--- config.mk ---
export PLATFORM = asap7
export DESIGN_NAME = flash_read_arbiter
export DESIGN_NICKNAME = d
export VERILOG_FILES = /design/src/rtl/flash_read_arbiter.sv
export SDC_FILE = /design/constraint.sdc
export NUM_CORES = 1
export LEC_CHECK = 0
export BUFFER_PORTS_ARGS = -buffer_cell BUFx4_ASAP7_75t_R
export CELL_PAD_IN_SITES_DETAIL_PLACEMENT = 1
export CELL_PAD_IN_SITES_GLOBAL_PLACEMENT = 1
export CORE_ASPECT_RATIO = 0.6
export CORE_MARGIN = 2.5
export CORE_UTILIZATION = 36
export CORNER = TC
export CTS_BUF_LIST = BUFx8_ASAP7_75t_R BUFx16f_ASAP7_75t_R
export DETAILED_ROUTE_END_ITERATION = 16
export HOLD_SLACK_MARGIN = 15.0
export PLACE_DENSITY_LB_ADDON = 0.1
export SETUP_SLACK_MARGIN = 20.0
export SLEW_MARGIN = 25
export SYNTH_ARGS = -nofsm -noshare
export SYNTH_HDL_FRONTEND = slang
export SYNTH_SLANG_ARGS = --single-unit
--- constraint.sdc ---
# times in ps, capacitances in fF
create_clock -name clk -period 280 [get_ports clk]
set_clock_uncertainty 5 [all_clocks]
set_input_delay 28 -clock clk [delete_from_list [all_inputs] [get_ports clk]]
set_output_delay 28 -clock clk [all_outputs]
set_load 5 [all_outputs]
--- src/rtl/flash_read_arbiter.sv ---
`default_nettype none
// ============================================================================
//  Module   : flash_read_arbiter
//  Purpose  : Shares the single Avalon-MM read port of the flash core between
//             two read requesters. Round-robin grants, one outstanding read,
//             read data routed back to the issuing requester, and a response
//             timeout so a stalled flash cannot hang either client.
//  Ports    : clk, rst_n                     clock / async active-low reset
//             rq_read, rq_addr               per-requester command inputs
//             rq_waitrequest                 per-requester stall (comb.)
//             rq_readdata, rq_readdatavalid  shared data bus, per-owner strobe
//             flash_mem_*                    Avalon-MM master to flash core
//             busy, timeout_err              status (timeout_err is sticky)
//  Revision : 1.0  initial release
// ============================================================================
module flash_read_arbiter #(
   parameter int ADDR_W  = 23,
   parameter int DATA_W  = 32,
   parameter int TIMEOUT = 1024
) (
   input  logic                  clk,
   input  logic                  rst_n,
   input  logic [1:0]            rq_read,
   input  logic [2*ADDR_W-1:0]   rq_addr,
   output logic [1:0]            rq_waitrequest,
   output logic [DATA_W-1:0]     rq_readdata,
   output logic [1:0]            rq_readdatavalid,
   output logic                  flash_mem_read,
   output logic [ADDR_W-1:0]     flash_mem_address,
   output logic [3:0]            flash_mem_byteenable,
   input  logic                  flash_mem_waitrequest,
   input  logic [DATA_W-1:0]     flash_mem_readdata,
   input  logic                  flash_mem_readdatavalid,
   output logic                  busy,
   output logic                  timeout_err
);

   localparam int CNT_W = (TIMEOUT > 1) ? $clog2(TIMEOUT) : 1;
   localparam logic [CNT_W-1:0] c_cnt_last = CNT_W'(TIMEOUT - 1);

   typedef enum logic [1:0] {
      IDLE      = 2'd0,
      ISSUE     = 2'd1,
      WAIT_DATA = 2'd2
   } state_t;

   state_t              state_q, state_d;
   logic                owner_q, owner_d;
   logic                last_grant_q, last_grant_d;
   logic                read_q, read_d;
   logic [ADDR_W-1:0]   addr_q, addr_d;
   logic [DATA_W-1:0]   rdata_q, rdata_d;
   logic [1:0]          rdv_q, rdv_d;
   logic                terr_q, terr_d;
   logic [CNT_W-1:0]    cnt_q, cnt_d;

   logic                sel;
   logic                idle;
   logic                timeout_hit;

   // Contention goes to whoever did not win last; otherwise the lone requester.
   assign sel         = (rq_read == 2'b11) ? ~last_grant_q : rq_read[1];
   assign idle        = (state_q == IDLE);
   assign timeout_hit = (TIMEOUT != 0) && (cnt_q == c_cnt_last);

   assign rq_waitrequest[0]    = ~(idle && rq_read[0] && ~sel);
   assign rq_waitrequest[1]    = ~(idle && rq_read[1] &&  sel);
   assign rq_readdata          = rdata_q;
   assign rq_readdatavalid     = rdv_q;
   assign flash_mem_read       = read_q;
   assign flash_mem_address    = addr_q;
   assign flash_mem_byteenable = 4'b1111;
   assign busy                 = ~idle;
   assign timeout_err          = terr_q;

   always_ff @(posedge clk or negedge rst_n) begin
      if (!rst_n) begin
         state_q      <= IDLE;
         owner_q      <= 1'b0;
         last_grant_q <= 1'b1;
         read_q       <= 1'b0;
         addr_q       <= '0;
         rdata_q      <= '0;
         rdv_q        <= 2'b00;
         terr_q       <= 1'b0;
         cnt_q        <= '0;
      end else begin
         state_q      <= state_d;
         owner_q      <= owner_d;
         last_grant_q <= last_grant_d;
         read_q       <= read_d;
         addr_q       <= addr_d;
         rdata_q      <= rdata_d;
         rdv_q        <= rdv_d;
         terr_q       <= terr_d;
         cnt_q        <= cnt_d;
      end
   end

   always_comb begin
      state_d      = state_q;
      owner_d      = owner_q;
      last_grant_d = last_grant_q;
      read_d       = read_q;
      addr_d       = addr_q;
      rdata_d      = rdata_q;
      rdv_d        = 2'b00;          // valid is a single-cycle pulse
      terr_d       = terr_q;
      cnt_d        = cnt_q;

      case (state_q)
         IDLE: begin
            // A readdatavalid seen here is stray and deliberately ignored.
            if (|rq_read) begin
               owner_d      = sel;
               last_grant_d = sel;
               addr_d       = sel ? rq_addr[2*ADDR_W-1:ADDR_W] : rq_addr[ADDR_W-1:0];
               read_d       = 1'b1;
               state_d      = ISSUE;
            end
         end
         ISSUE: begin
            if (!flash_mem_waitrequest) begin
               read_d  = 1'b0;
               cnt_d   = '0;
               state_d = WAIT_DATA;
            end
         end
         WAIT_DATA: begin
            if (flash_mem_readdatavalid) begin
               rdata_d        = flash_mem_readdata;
               rdv_d[owner_q] = 1'b1;
               state_d        = IDLE;
            end else if (timeout_hit) begin
               // Forced completion: owner gets zero data so it can move on.
               rdata_d        = '0;
               rdv_d[owner_q] = 1'b1;
               terr_d         = 1'b1;
               state_d        = IDLE;
            end else begin
               cnt_d = cnt_q + 1'b1;
            end
         end
         default: begin
            state_d = IDLE;
            read_d  = 1'b0;
         end
      endcase
   end

endmodule
`default_nettype wire

==> results of run 1 <==
==> repair_timing <==
item | 4_1_cts | 5_1_grt
pin swaps | 3 | 6
setup endpoints to repair | 38 | 42
setup buffers | 8 | 7
gates cloned | 1 | 0
gates resized for setup | 6 | 4
hold endpoints to repair | 84 | 7
hold buffers | 39 | 7
==> registers in the layout (all words and copies together) (netlist names) <==
| signal | flops |
|---|---|
| rq_readdata | 32 |
| flash_mem_address | 23 |
| cnt_q | 10 |
| rq_readdatavalid | 2 |
| state_q | 2 |
| flash_mem_read | 1 |
| last_grant_q | 1 |
| owner_q | 1 |
| timeout_err | 1 |
==> final cells by class <==
type	instances	area, um^2	area share, %
Clock buffer	9	1.57	1.95
Clock inverter	7	0.569	0.705
Inverter	78	3.44	4.27
Multi-Input combinational cell	193	20.2	25.0
Sequential cell	73	27.7	34.3
Tap cell	68	1.98	2.46
Tie cell	77	3.37	4.17
Timing Repair Buffer	229	21.9	27.1
==> logic make-up after synthesis <==
logic type,after synthesis,synth area share [%]
other cells,1,0.0816
flops,73,51.6
buf+inv,108,10.9
compound gates,132,27.3
simple gates,61,10.1
==> critical path, cell delays in order, from the launching register on <==
cell and delay [ps]:
DFFASRHQNx1 68, OR4x2 48, OR4x2 49, AO21x2 29, BUFx6f 25, AO32x1 36
==> through the flow <==
stage          instances  hold slack, ps  cell area (um^2)  total power [mW]  setup slack (ps)
2_1_floorplan        451           -3.67              56.9              1.19             -10.4
3_3_place_gp         656            50.7              73.5              1.51              16.3
3_5_place_dp         656            51.0              73.5              1.52              9.13
4_1_cts              720            15.3              79.4              1.80              15.5
5_1_grt              734            15.0              80.7              1.88              5.47
6_report             734            17.0              80.7              1.81              10.4
==> cell usage in the layout (no fill, tap or decap), drive strengths merged, types with 10 or more instances in the layout <==
cell / count
TIEHI: 77
NAND2: 25
AND3: 10
OA21: 27
AO21: 27
DFFASRHQN: 73
INV: 85
OA211: 25
AO32: 38
BUF: 238
==> cell usage after synthesis <==
master       number  area (um^2)
AO222x2           2        0.350
OR4x2             2        0.233
AO221x1           6        0.875
OR2x2             4        0.350
TIEHIx1           1       0.0437
AND2x2            5        0.437
AOI211x1          1        0.175
BUFx2            27         1.97
BUFx6f            3        0.437
AND4x1            1        0.102
NOR2x1            8        0.700
DFFASRHQNx1      73         27.7
OA21x2           27         2.76
INVx1            78         3.41
OR3x1             4        0.350
OR4x1             2        0.204
OAI21x1           4        0.467
NAND2x1          25         2.19
AND3x1           10        0.875
AO22x1            2        0.262
AO21x2            1        0.102
AO32x1           38         4.43
AO21x1           26         2.27
OA211x2          25         2.92
==> report_power, final <==
| group | total (mW) | leakage (nW) | switching, mW | internal [mW] |
|---|---|---|---|---|
| combinational | 1.03 | 46.6 | 0.548 | 0.487 |
| sequential | 0.534 | 12.4 | 0.0624 | 0.472 |
| clock | 0.244 | 2.79 | 0.123 | 0.121 |
| total | 1.81 | 61.8 | 0.733 | 1.08 |
==> path summary, 6_finish.rpt <==
check	end	slack (ps)	depth (start not counted)
worst min-delay path	rq_readdata[26]$_DFFE_PN0P_	17	3
worst max-delay path	rq_readdata[17]$_DFFE_PN0P_	10	5
worst min register to register	timeout_err$_DFFE_PN0P_	51	1
min in group asynchronous	rq_readdata[1]$_DFFE_PN0P_	28	4
max in group asynchronous	flash_mem_address[14]$_DFFE_PN0P_	146	5
worst max register to register	rq_readdata[17]$_DFFE_PN0P_	10	5
==> metal layers <==
metal / up-vias / track usage (%) / share of wire, %
M7: - / 0 / 0
M6: 0 / 0 / 0
M5: 0 / 3.03 / 7.4
M4: 93 / 4.43 / 14
M3: 348 / 11.6 / 41
M2: 2710 / 14.6 / 37
M1: 1792 / - / -
==> impl_metrics.py, run 1 <==
metrics = {
    "outcome": {
        "status": "complete, no violations",
    },
    "clock_tree": {
        "clockBufferDepth": 2,
        "cts_tree": "built",
        "clk_latency_ps": 54,
        "cts_buffers": 9,
        "cts.sinks": 73,
        "root_buffer": "BUFx8",
        "cts_max_level": 3,
        "clk_pin_slew_worst_paths_ps": 16,
    },
    "flow_run": {
        "drv_cap": 0,
    },
    "grt": {
        "grt_pass1_wl_mm": 2.59,
        "overflow": 0,
        "grt_max_degree": 33,
        "track_usage_pct": 6.80,
        "grt_pass1_vias": 4476,
    },
    "route": {
        "drt_wl_total_mm": 1.76,
        "drtIter0Drc": 132,
        "routedLengthm2_um": 658,
        "wire_per_inst_um": 2.40,
        "antenna_left": 0,
        "drt-pass1-iter-count": 4,
        "wl_m3_um": 729,
        "drc": 0,
        "viasPerCell": 6.73,
        "route.m4.wl_um": 244,
        "via_count": 4943,
    },
    "timing": {
        "timing.slew.headroom_pct": 61.3,
        "hold_viol": 0,
        "rsz0062_at_grt": "true",
        "setup_tns_ps": 0,
        "min_period_ps": 270,
        "setup_violations": 0,
        "max_clock_freq_mhz": 3710,
        "period_share_pct": 96.3,
        "final_max_slew_viol_count": 0,
        "tightest_slew_ps": 124,
    },
    "synthesis": {
        "avgSynthCellArea_um2": 0.143,
        "yosys.cell_types.count": 24,
        "seq_area_frac_synth_pct": 51.6,
        "ys_ff_latch": 73,
        "syn_inst": 375,
        "syn_area_um2": 53.6,
        "ys_warn_count": 1,
    },
    "floorplanning": {
        "chipHeight_um": 14.5,
        "core-area_um2": 144,
        "placementRows": 34,
        "io_pins": 150,
        "die_area_um2": 300,
        "start_util_pct": 37.3,
        "dieWidth_um": 20.8,
    },
    "power_and_ir_drop": {
        "peakVddDrop_mv": 6.74,
        "cellPowerDensity_mw_per_mm2": 22500,
        "leakage_nw": 61.8,
    },
    "placed_design": {
        "dp_hpwl_mm": 1.28,
        "portBuffers": 145,
        "routabilityCongestion": 0.529,
    },
    "cells_and_area": {
        "fillers": 1057,
        "finalNetCount": 745,
        "antenna_cells": 0,
        "drive_gt1_share_pct": 46.8,
        "synthToLayoutAreaGrowth_pct": 50.6,
        "postLayoutCoreUtil_pct": 56.1,
    },
    "min_path": {
        "hp-start": "flash_mem_readdata[26]",
        "hold_path.class": "in2reg",
    },
    "critical_path": {
        "r2r-start": "cnt_q[4]$_DFFE_PN0P_",
        "startpoint_type": "flop",
        "crit_type": "reg2reg",
        "path_max_fanout": 23,
        "crit_path_start": "cnt_q[4]$_DFFE_PN0P_",
        "critPathCaptureType": "flop",
        "crit_arrival_ps": 313,
        "crit_required_ps": 323,
    },
}
Note: power is estimated with default switching activity, not from simulation.
==> inputs of run 2 (changes only) <==
--- a/config.mk
+++ b/config.mk
@@ -8,16 +8,16 @@
 export BUFFER_PORTS_ARGS = -buffer_cell BUFx4_ASAP7_75t_R
 export CELL_PAD_IN_SITES_DETAIL_PLACEMENT = 1
 export CELL_PAD_IN_SITES_GLOBAL_PLACEMENT = 1
-export CORE_ASPECT_RATIO = 0.6
 export CORE_MARGIN = 2.5
 export CORE_UTILIZATION = 36
 export CORNER = TC
 export CTS_BUF_LIST = BUFx8_ASAP7_75t_R BUFx16f_ASAP7_75t_R
 export DETAILED_ROUTE_END_ITERATION = 16
 export HOLD_SLACK_MARGIN = 15.0
+export MAX_ROUTING_LAYER = M5
 export PLACE_DENSITY_LB_ADDON = 0.1
 export SETUP_SLACK_MARGIN = 20.0
-export SLEW_MARGIN = 25
+export SLEW_MARGIN = 10
 export SYNTH_ARGS = -nofsm -noshare
 export SYNTH_HDL_FRONTEND = slang
 export SYNTH_SLANG_ARGS = --single-unit
==> impl_metrics.py, run 2 (synthesis results as in run 1) <==
metrics = {
    "outcome": {
        "status": "complete, no violations",
    },
    "critical_path": {
        "crit_arrival_ps": 305,
        "reg2reg_to": "rq_readdata[31]$_DFFE_PN0P_",
        "crit_path_start": "cnt_q[4]$_DFFE_PN0P_",
        "r2r_slack_ps": 16,
        "r2r-start": "cnt_q[4]$_DFFE_PN0P_",
        "critPathCaptureType": "flop",
        "startpoint_type": "flop",
        "path_max_fanout": 28,
        "endpoint": "rq_readdata[31]$_DFFE_PN0P_",
        "reg2regPathDepth": 5,
        "crit_type": "reg2reg",
        "crit_required_ps": 321,
    },
    "cells_and_area": {
        "stdcell_count": 739,
        "drive_gt1_share_pct": 45.6,
        "finalNetCount": 731,
        "postLayoutCoreUtil_pct": 55.6,
        "finalInstanceArea_um2": 80.2,
        "final_common_cell": "BUFx4",
        "layout_common_cells": "BUFx4 (143), INVx1 (78), TIEHIx1 (77), DFFASRHQNx1 (73)",
        "antenna_cells": 0,
        "synthToLayoutAreaGrowth_pct": 49.7,
        "largest_register_ffs": 32,
    },
    "route": {
        "drt_wl_total_mm": 1.65,
        "antenna_left": 0,
        "viasPerCell": 6.28,
        "drc": 0,
        "routedLengthm2_um": 576,
        "highest_layer": "M5",
        "wire_per_inst_um": 2.23,
        "wl_m3_um": 724,
        "drtIter0Drc": 101,
        "via_count": 4643,
        "route.m4.wl_um": 247,
        "drt-pass1-iter-count": 4,
    },
    "grt": {
        "grt_max_degree": 35,
        "overflow": 0,
        "grt_pass1_vias": 4473,
        "grt_pass1_wl_mm": 2.50,
        "track_usage_pct": 8.70,
    },
    "min_path": {
        "hold_path.class": "in2reg",
    },
    "floorplanning": {
        "core-area_um2": 144,
        "placementRows": 44,
        "chipHeight_um": 17.2,
        "io_pins": 150,
        "die_area_um2": 296,
        "dieWidth_um": 17.2,
        "start_util_pct": 37.1,
    },
    "power_and_ir_drop": {
        "leakage_nw": 60.8,
        "peakVddDrop_mv": 4.19,
        "cellPowerDensity_mw_per_mm2": 22300,
    },
    "timing": {
        "hold_viol": 0,
        "timing.slew.headroom_pct": 52.2,
        "final_max_slew_viol_count": 0,
        "max_clock_freq_mhz": 3790,
        "setup_violations": 0,
        "hold_slack_ps": 17.1,
        "rsz0062_at_grt": "true",
        "tightest_slew_ps": 153,
        "period_share_pct": 94.1,
        "min_period_ps": 264,
    },
    "flow_run": {
        "drv_cap": 0,
    },
    "clock_tree": {
        "clk_pin_slew_worst_paths_ps": 15,
        "cts.sinks": 73,
        "cts_buffers": 9,
        "cts_tree": "built",
        "clk_latency_ps": 54,
        "root_buffer": "BUFx8",
        "cts_max_level": 3,
        "clockBufferDepth": 2,
    },
    "placed_design": {
        "dp_hpwl_mm": 1.26,
        "detailed_place.area_um2": 74.4,
        "portBuffers": 145,
        "routabilityCongestion": 0.581,
        "dpl.cell_count": 679,
    },
}
==> run 2: stage by stage <==
| stage | setup WS [ps] | power, mW | TNS (ps) |
|---|---|---|---|
| global route | 11.3 | 1.86 | 0 |
| detailed placement | 9.04 | 1.53 | 0 |
| global placement | 15.0 | 1.52 | 0 |
| floorplan | -10.4 | 1.19 | -272 |
| CTS | 13.8 | 1.80 | 0 |
| finish | 16.4 | 1.79 | 0 |
==> run 2: worst min path at each step <==
stage                     slack, ps  depth (start not counted)                     endpoint                     from
after global placement           51                          1      timeout_err$_DFFE_PN0P_  timeout_err$_DFFE_PN0P_
after floorplan                  -4                          0     last_grant_q$_DFFE_PN1P_                    rst_n
after global routing             15                          3  rq_readdata[30]$_DFFE_PN0P_   flash_mem_readdata[30]
after detailed placement         52                          1      timeout_err$_DFFE_PN0P_  timeout_err$_DFFE_PN0P_
after CTS                        15                          3       state_q[0]$_DFFE_PN0P_    flash_mem_waitrequest
final                            17                          3       state_q[0]$_DFFE_PN0P_    flash_mem_waitrequest
==> run 2: timing repair <==
action | 4_1_cts | 5_1_grt
resized for setup | 4 | 3
pin swaps | 1 | 3
endpoints found under the setup margin | 35 | 35
hold buffers | 37 | 1
hold endpoints to repair | 85 | 1
setup buffers | 6 | 1
==> run 2: layout make-up <==
cell class / instances / area (um^2)
Tap cell: 88 / 2.57
Timing Repair Buffer: 215 / 20.9
Sequential cell: 73 / 27.7
Clock inverter: 4 / 0.233
Tie cell: 77 / 3.37
Fill cell: 1066 / 64.1
Inverter: 78 / 3.43
Multi-Input combinational cell: 193 / 20.2
Clock buffer: 11 / 1.92
==> run 2: power breakdown <==
part | switching (mW) | total (mW) | leakage, nW | internal (mW)
sequential | 0.0642 | 0.536 | 12.4 | 0.472
clock | 0.109 | 0.246 | 2.83 | 0.137
combinational | 0.535 | 1.01 | 45.6 | 0.474
total | 0.708 | 1.79 | 60.8 | 1.08
==> run 2: layer usage <==
metal  vias to the layer above  track usage (%)
M2                        2493             13.4
M4                          79             4.60
M7                           -                -
M5                           0             2.99
M3                         308             12.1
M1                        1763                -
M6                           0                -
==> run 2: critical path, cell delays in order, from the launching register on <==
cell,delay [ps]
DFFASRHQNx1,66
OR4x2,47
OR4x2,47
AO21x2,31
BUFx12f,23
AO32x1,33
==> inputs of run 3 (changes only) <==
--- a/config.mk
+++ b/config.mk
@@ -16,6 +16,7 @@
 export HOLD_SLACK_MARGIN = 15.0
 export MAX_ROUTING_LAYER = M5
 export PLACE_DENSITY_LB_ADDON = 0.1
+export RECOVER_POWER = 100
 export SETUP_SLACK_MARGIN = 20.0
 export SLEW_MARGIN = 10
 export SYNTH_ARGS = -nofsm -noshare
==> impl_metrics.py, run 3 (synthesis results as in run 1) <==
metrics = {
    "power_and_ir_drop": {
        "switching_share_pct": 39.6,
        "combPwrFrac_pct": 56.1,
        "peakVddDrop_mv": 4.19,
        "leakage_nw": 59.9,
        "p_seq_share_pct": 30.1,
        "design_power_total_mw": 1.78,
        "cellPowerDensity_mw_per_mm2": 22300,
        "switchingPower_mw": 0.706,
        "clkPwrFrac_pct": 13.8,
        "p_int_mw": 1.07,
    },
    "floorplanning": {
        "io_pins": 150,
        "placementRows": 44,
        "dieWidth_um": 17.2,
        "chipHeight_um": 17.2,
        "core-area_um2": 144,
        "start_util_pct": 37.1,
        "die_area_um2": 296,
    },
    "critical_path": {
        "r2r_slack_ps": 12,
        "startpoint_type": "flop",
        "crit_required_ps": 321,
        "r2r-start": "cnt_q[4]$_DFFE_PN0P_",
        "crit_type": "reg2reg",
        "crit_path_start": "cnt_q[4]$_DFFE_PN0P_",
        "path_max_fanout": 6,
        "crit_arrival_ps": 309,
        "critPathCaptureType": "flop",
    },
    "grt": {
        "overflow": 0,
        "track_usage_pct": 8.70,
        "grt_pass1_vias": 4473,
        "grt_pass1_wl_mm": 2.50,
        "grt_max_degree": 35,
    },
    "timing": {
        "timing.slew.headroom_pct": 52.0,
        "setup_ws_ps": 12.2,
        "min_period_ps": 268,
        "setup_violations": 0,
        "hold_viol": 0,
        "final_max_slew_viol_count": 0,
        "period_share_pct": 95.6,
        "max_clock_freq_mhz": 3730,
        "tightest_slew_ps": 154,
        "rsz0062_at_grt": "true",
    },
    "flow_run": {
        "drv_cap": 0,
    },
    "cells_and_area": {
        "layout_common_cells": "BUFx4 (142), INVx1 (79), TIEHIx1 (77), DFFASRHQNx1 (73), BUFx2 (49)",
        "drive_gt1_share_pct": 45.3,
        "largest_register_ffs": 32,
        "final_common_cell": "BUFx4",
        "stdcell_count": 739,
        "postLayoutCoreUtil_pct": 55.3,
        "fillers": 1067,
        "finalInstanceArea_um2": 79.8,
        "multiInputGateArea_um2": 20.1,
        "ff_latch_area_um2": 27.7,
        "synthToLayoutAreaGrowth_pct": 49.0,
        "finalNetCount": 731,
        "antenna_cells": 0,
    },
    "route": {
        "antenna_left": 0,
        "highest_layer": "M5",
        "wl_m3_um": 722,
        "drt-pass1-iter-count": 4,
        "wire_per_inst_um": 2.22,
        "viasPerCell": 6.25,
        "drc": 0,
        "route.m4.wl_um": 237,
        "routedLengthm2_um": 585,
        "drtIter0Drc": 104,
        "via_count": 4621,
        "drt_wl_total_mm": 1.64,
    },
    "min_path": {
        "hp-start": "flash_mem_waitrequest",
        "hold_path.class": "in2reg",
    },
    "clock_tree": {
        "cts_tree": "built",
        "root_buffer": "BUFx8",
        "cts.sinks": 73,
        "cts_buffers": 9,
        "clk_pin_slew_worst_paths_ps": 15,
        "cts_max_level": 3,
        "clockBufferDepth": 2,
        "clk_latency_ps": 53,
    },
    "placed_design": {
        "dpl.cell_count": 679,
        "routabilityCongestion": 0.581,
        "detailed_place.area_um2": 74.4,
        "pre_cts_slack_ps": 9.04,
        "portBuffers": 145,
        "dp_hpwl_mm": 1.26,
    },
    "outcome": {
        "status": "complete, no violations",
    },
}
==> run 3: cell count changes in the layout (fill, tap and decap cells not counted) <==
cell    previous run  this run
INVx2              3         2
BUFx4            143       142
BUFx2             38        49
BUFx4f             2         0
INVx1             78        79
AO21x1            26        27
BUFx3             26        20
BUFx6f             5         3
AO21x2             1         0
==> run 3: final cells by class <==
cell class,count,area share [%]
flip-flops and latches,73,34.7
inverters,78,4.27
repair buffers,215,25.7
clock buffers,11,2.41
tie cells,77,4.22
well taps,88,3.21
multi-input cells,193,25.2
clock inverters,4,0.292
==> run 3: final timing paths <==
check / endpoint / depth (start not counted)
max in group asynchronous: rq_readdata[27]$_DFFE_PN0P_ / 5
setup reg to reg: rq_readdata[7]$_DFFE_PN0P_ / 5
hold reg to reg: timeout_err$_DFFE_PN0P_ / 1
hold / removal: state_q[0]$_DFFE_PN0P_ / 3
min in group asynchronous: flash_mem_address[15]$_DFFE_PN0P_ / 4
setup / recovery: rq_readdata[7]$_DFFE_PN0P_ / 5
==> run 3: routing by layer <==
layer	GRT usage [%]	vias to the layer above
M7	-	-
M6	-	0
M5	2.99	0
M4	4.60	79
M3	12.1	291
M2	13.4	2488
M1	-	1763
==> run 3: per-stage QoR <==
step | hold slack [ps] | TNS [ps]
3_5_place_dp | 51.5 | 0
5_1_grt | 14.9 | 0
4_1_cts | 15.3 | 0
3_3_place_gp | 50.7 | 0
2_1_floorplan | -3.67 | -272
6_report | 17.3 | 0
==> run 3: power groups by stage <==
stage               sequential (mW)  clock (mW)  combinational [mW]
global route                  0.543       0.261                1.05
floorplan                     0.544           0               0.647
CTS                           0.538       0.249                1.02
global placement              0.545           0               0.976
finish                        0.536       0.245               0.999
detailed placement            0.546           0               0.985
==> run 3: repair_timing <==
| item | CTS | global route |
|---|---|---|
| pin swaps | 1 | 3 |
| setup buffers | 6 | 1 |
| hold buffers | 37 | 1 |
| gates resized for setup | 4 | 3 |
| setup endpoints to repair | 35 | 35 |
| gates cloned | 0 | 0 |
| hold endpoints to repair | 85 | 1 |
==> run 3: worst max-delay path: stages (launching register included) <==
cell and delay, ps:
DFFASRHQNx1 66, OR4x2 47, OR4x2 47, AO21x1 31
BUFx2 31, AO32x1 33
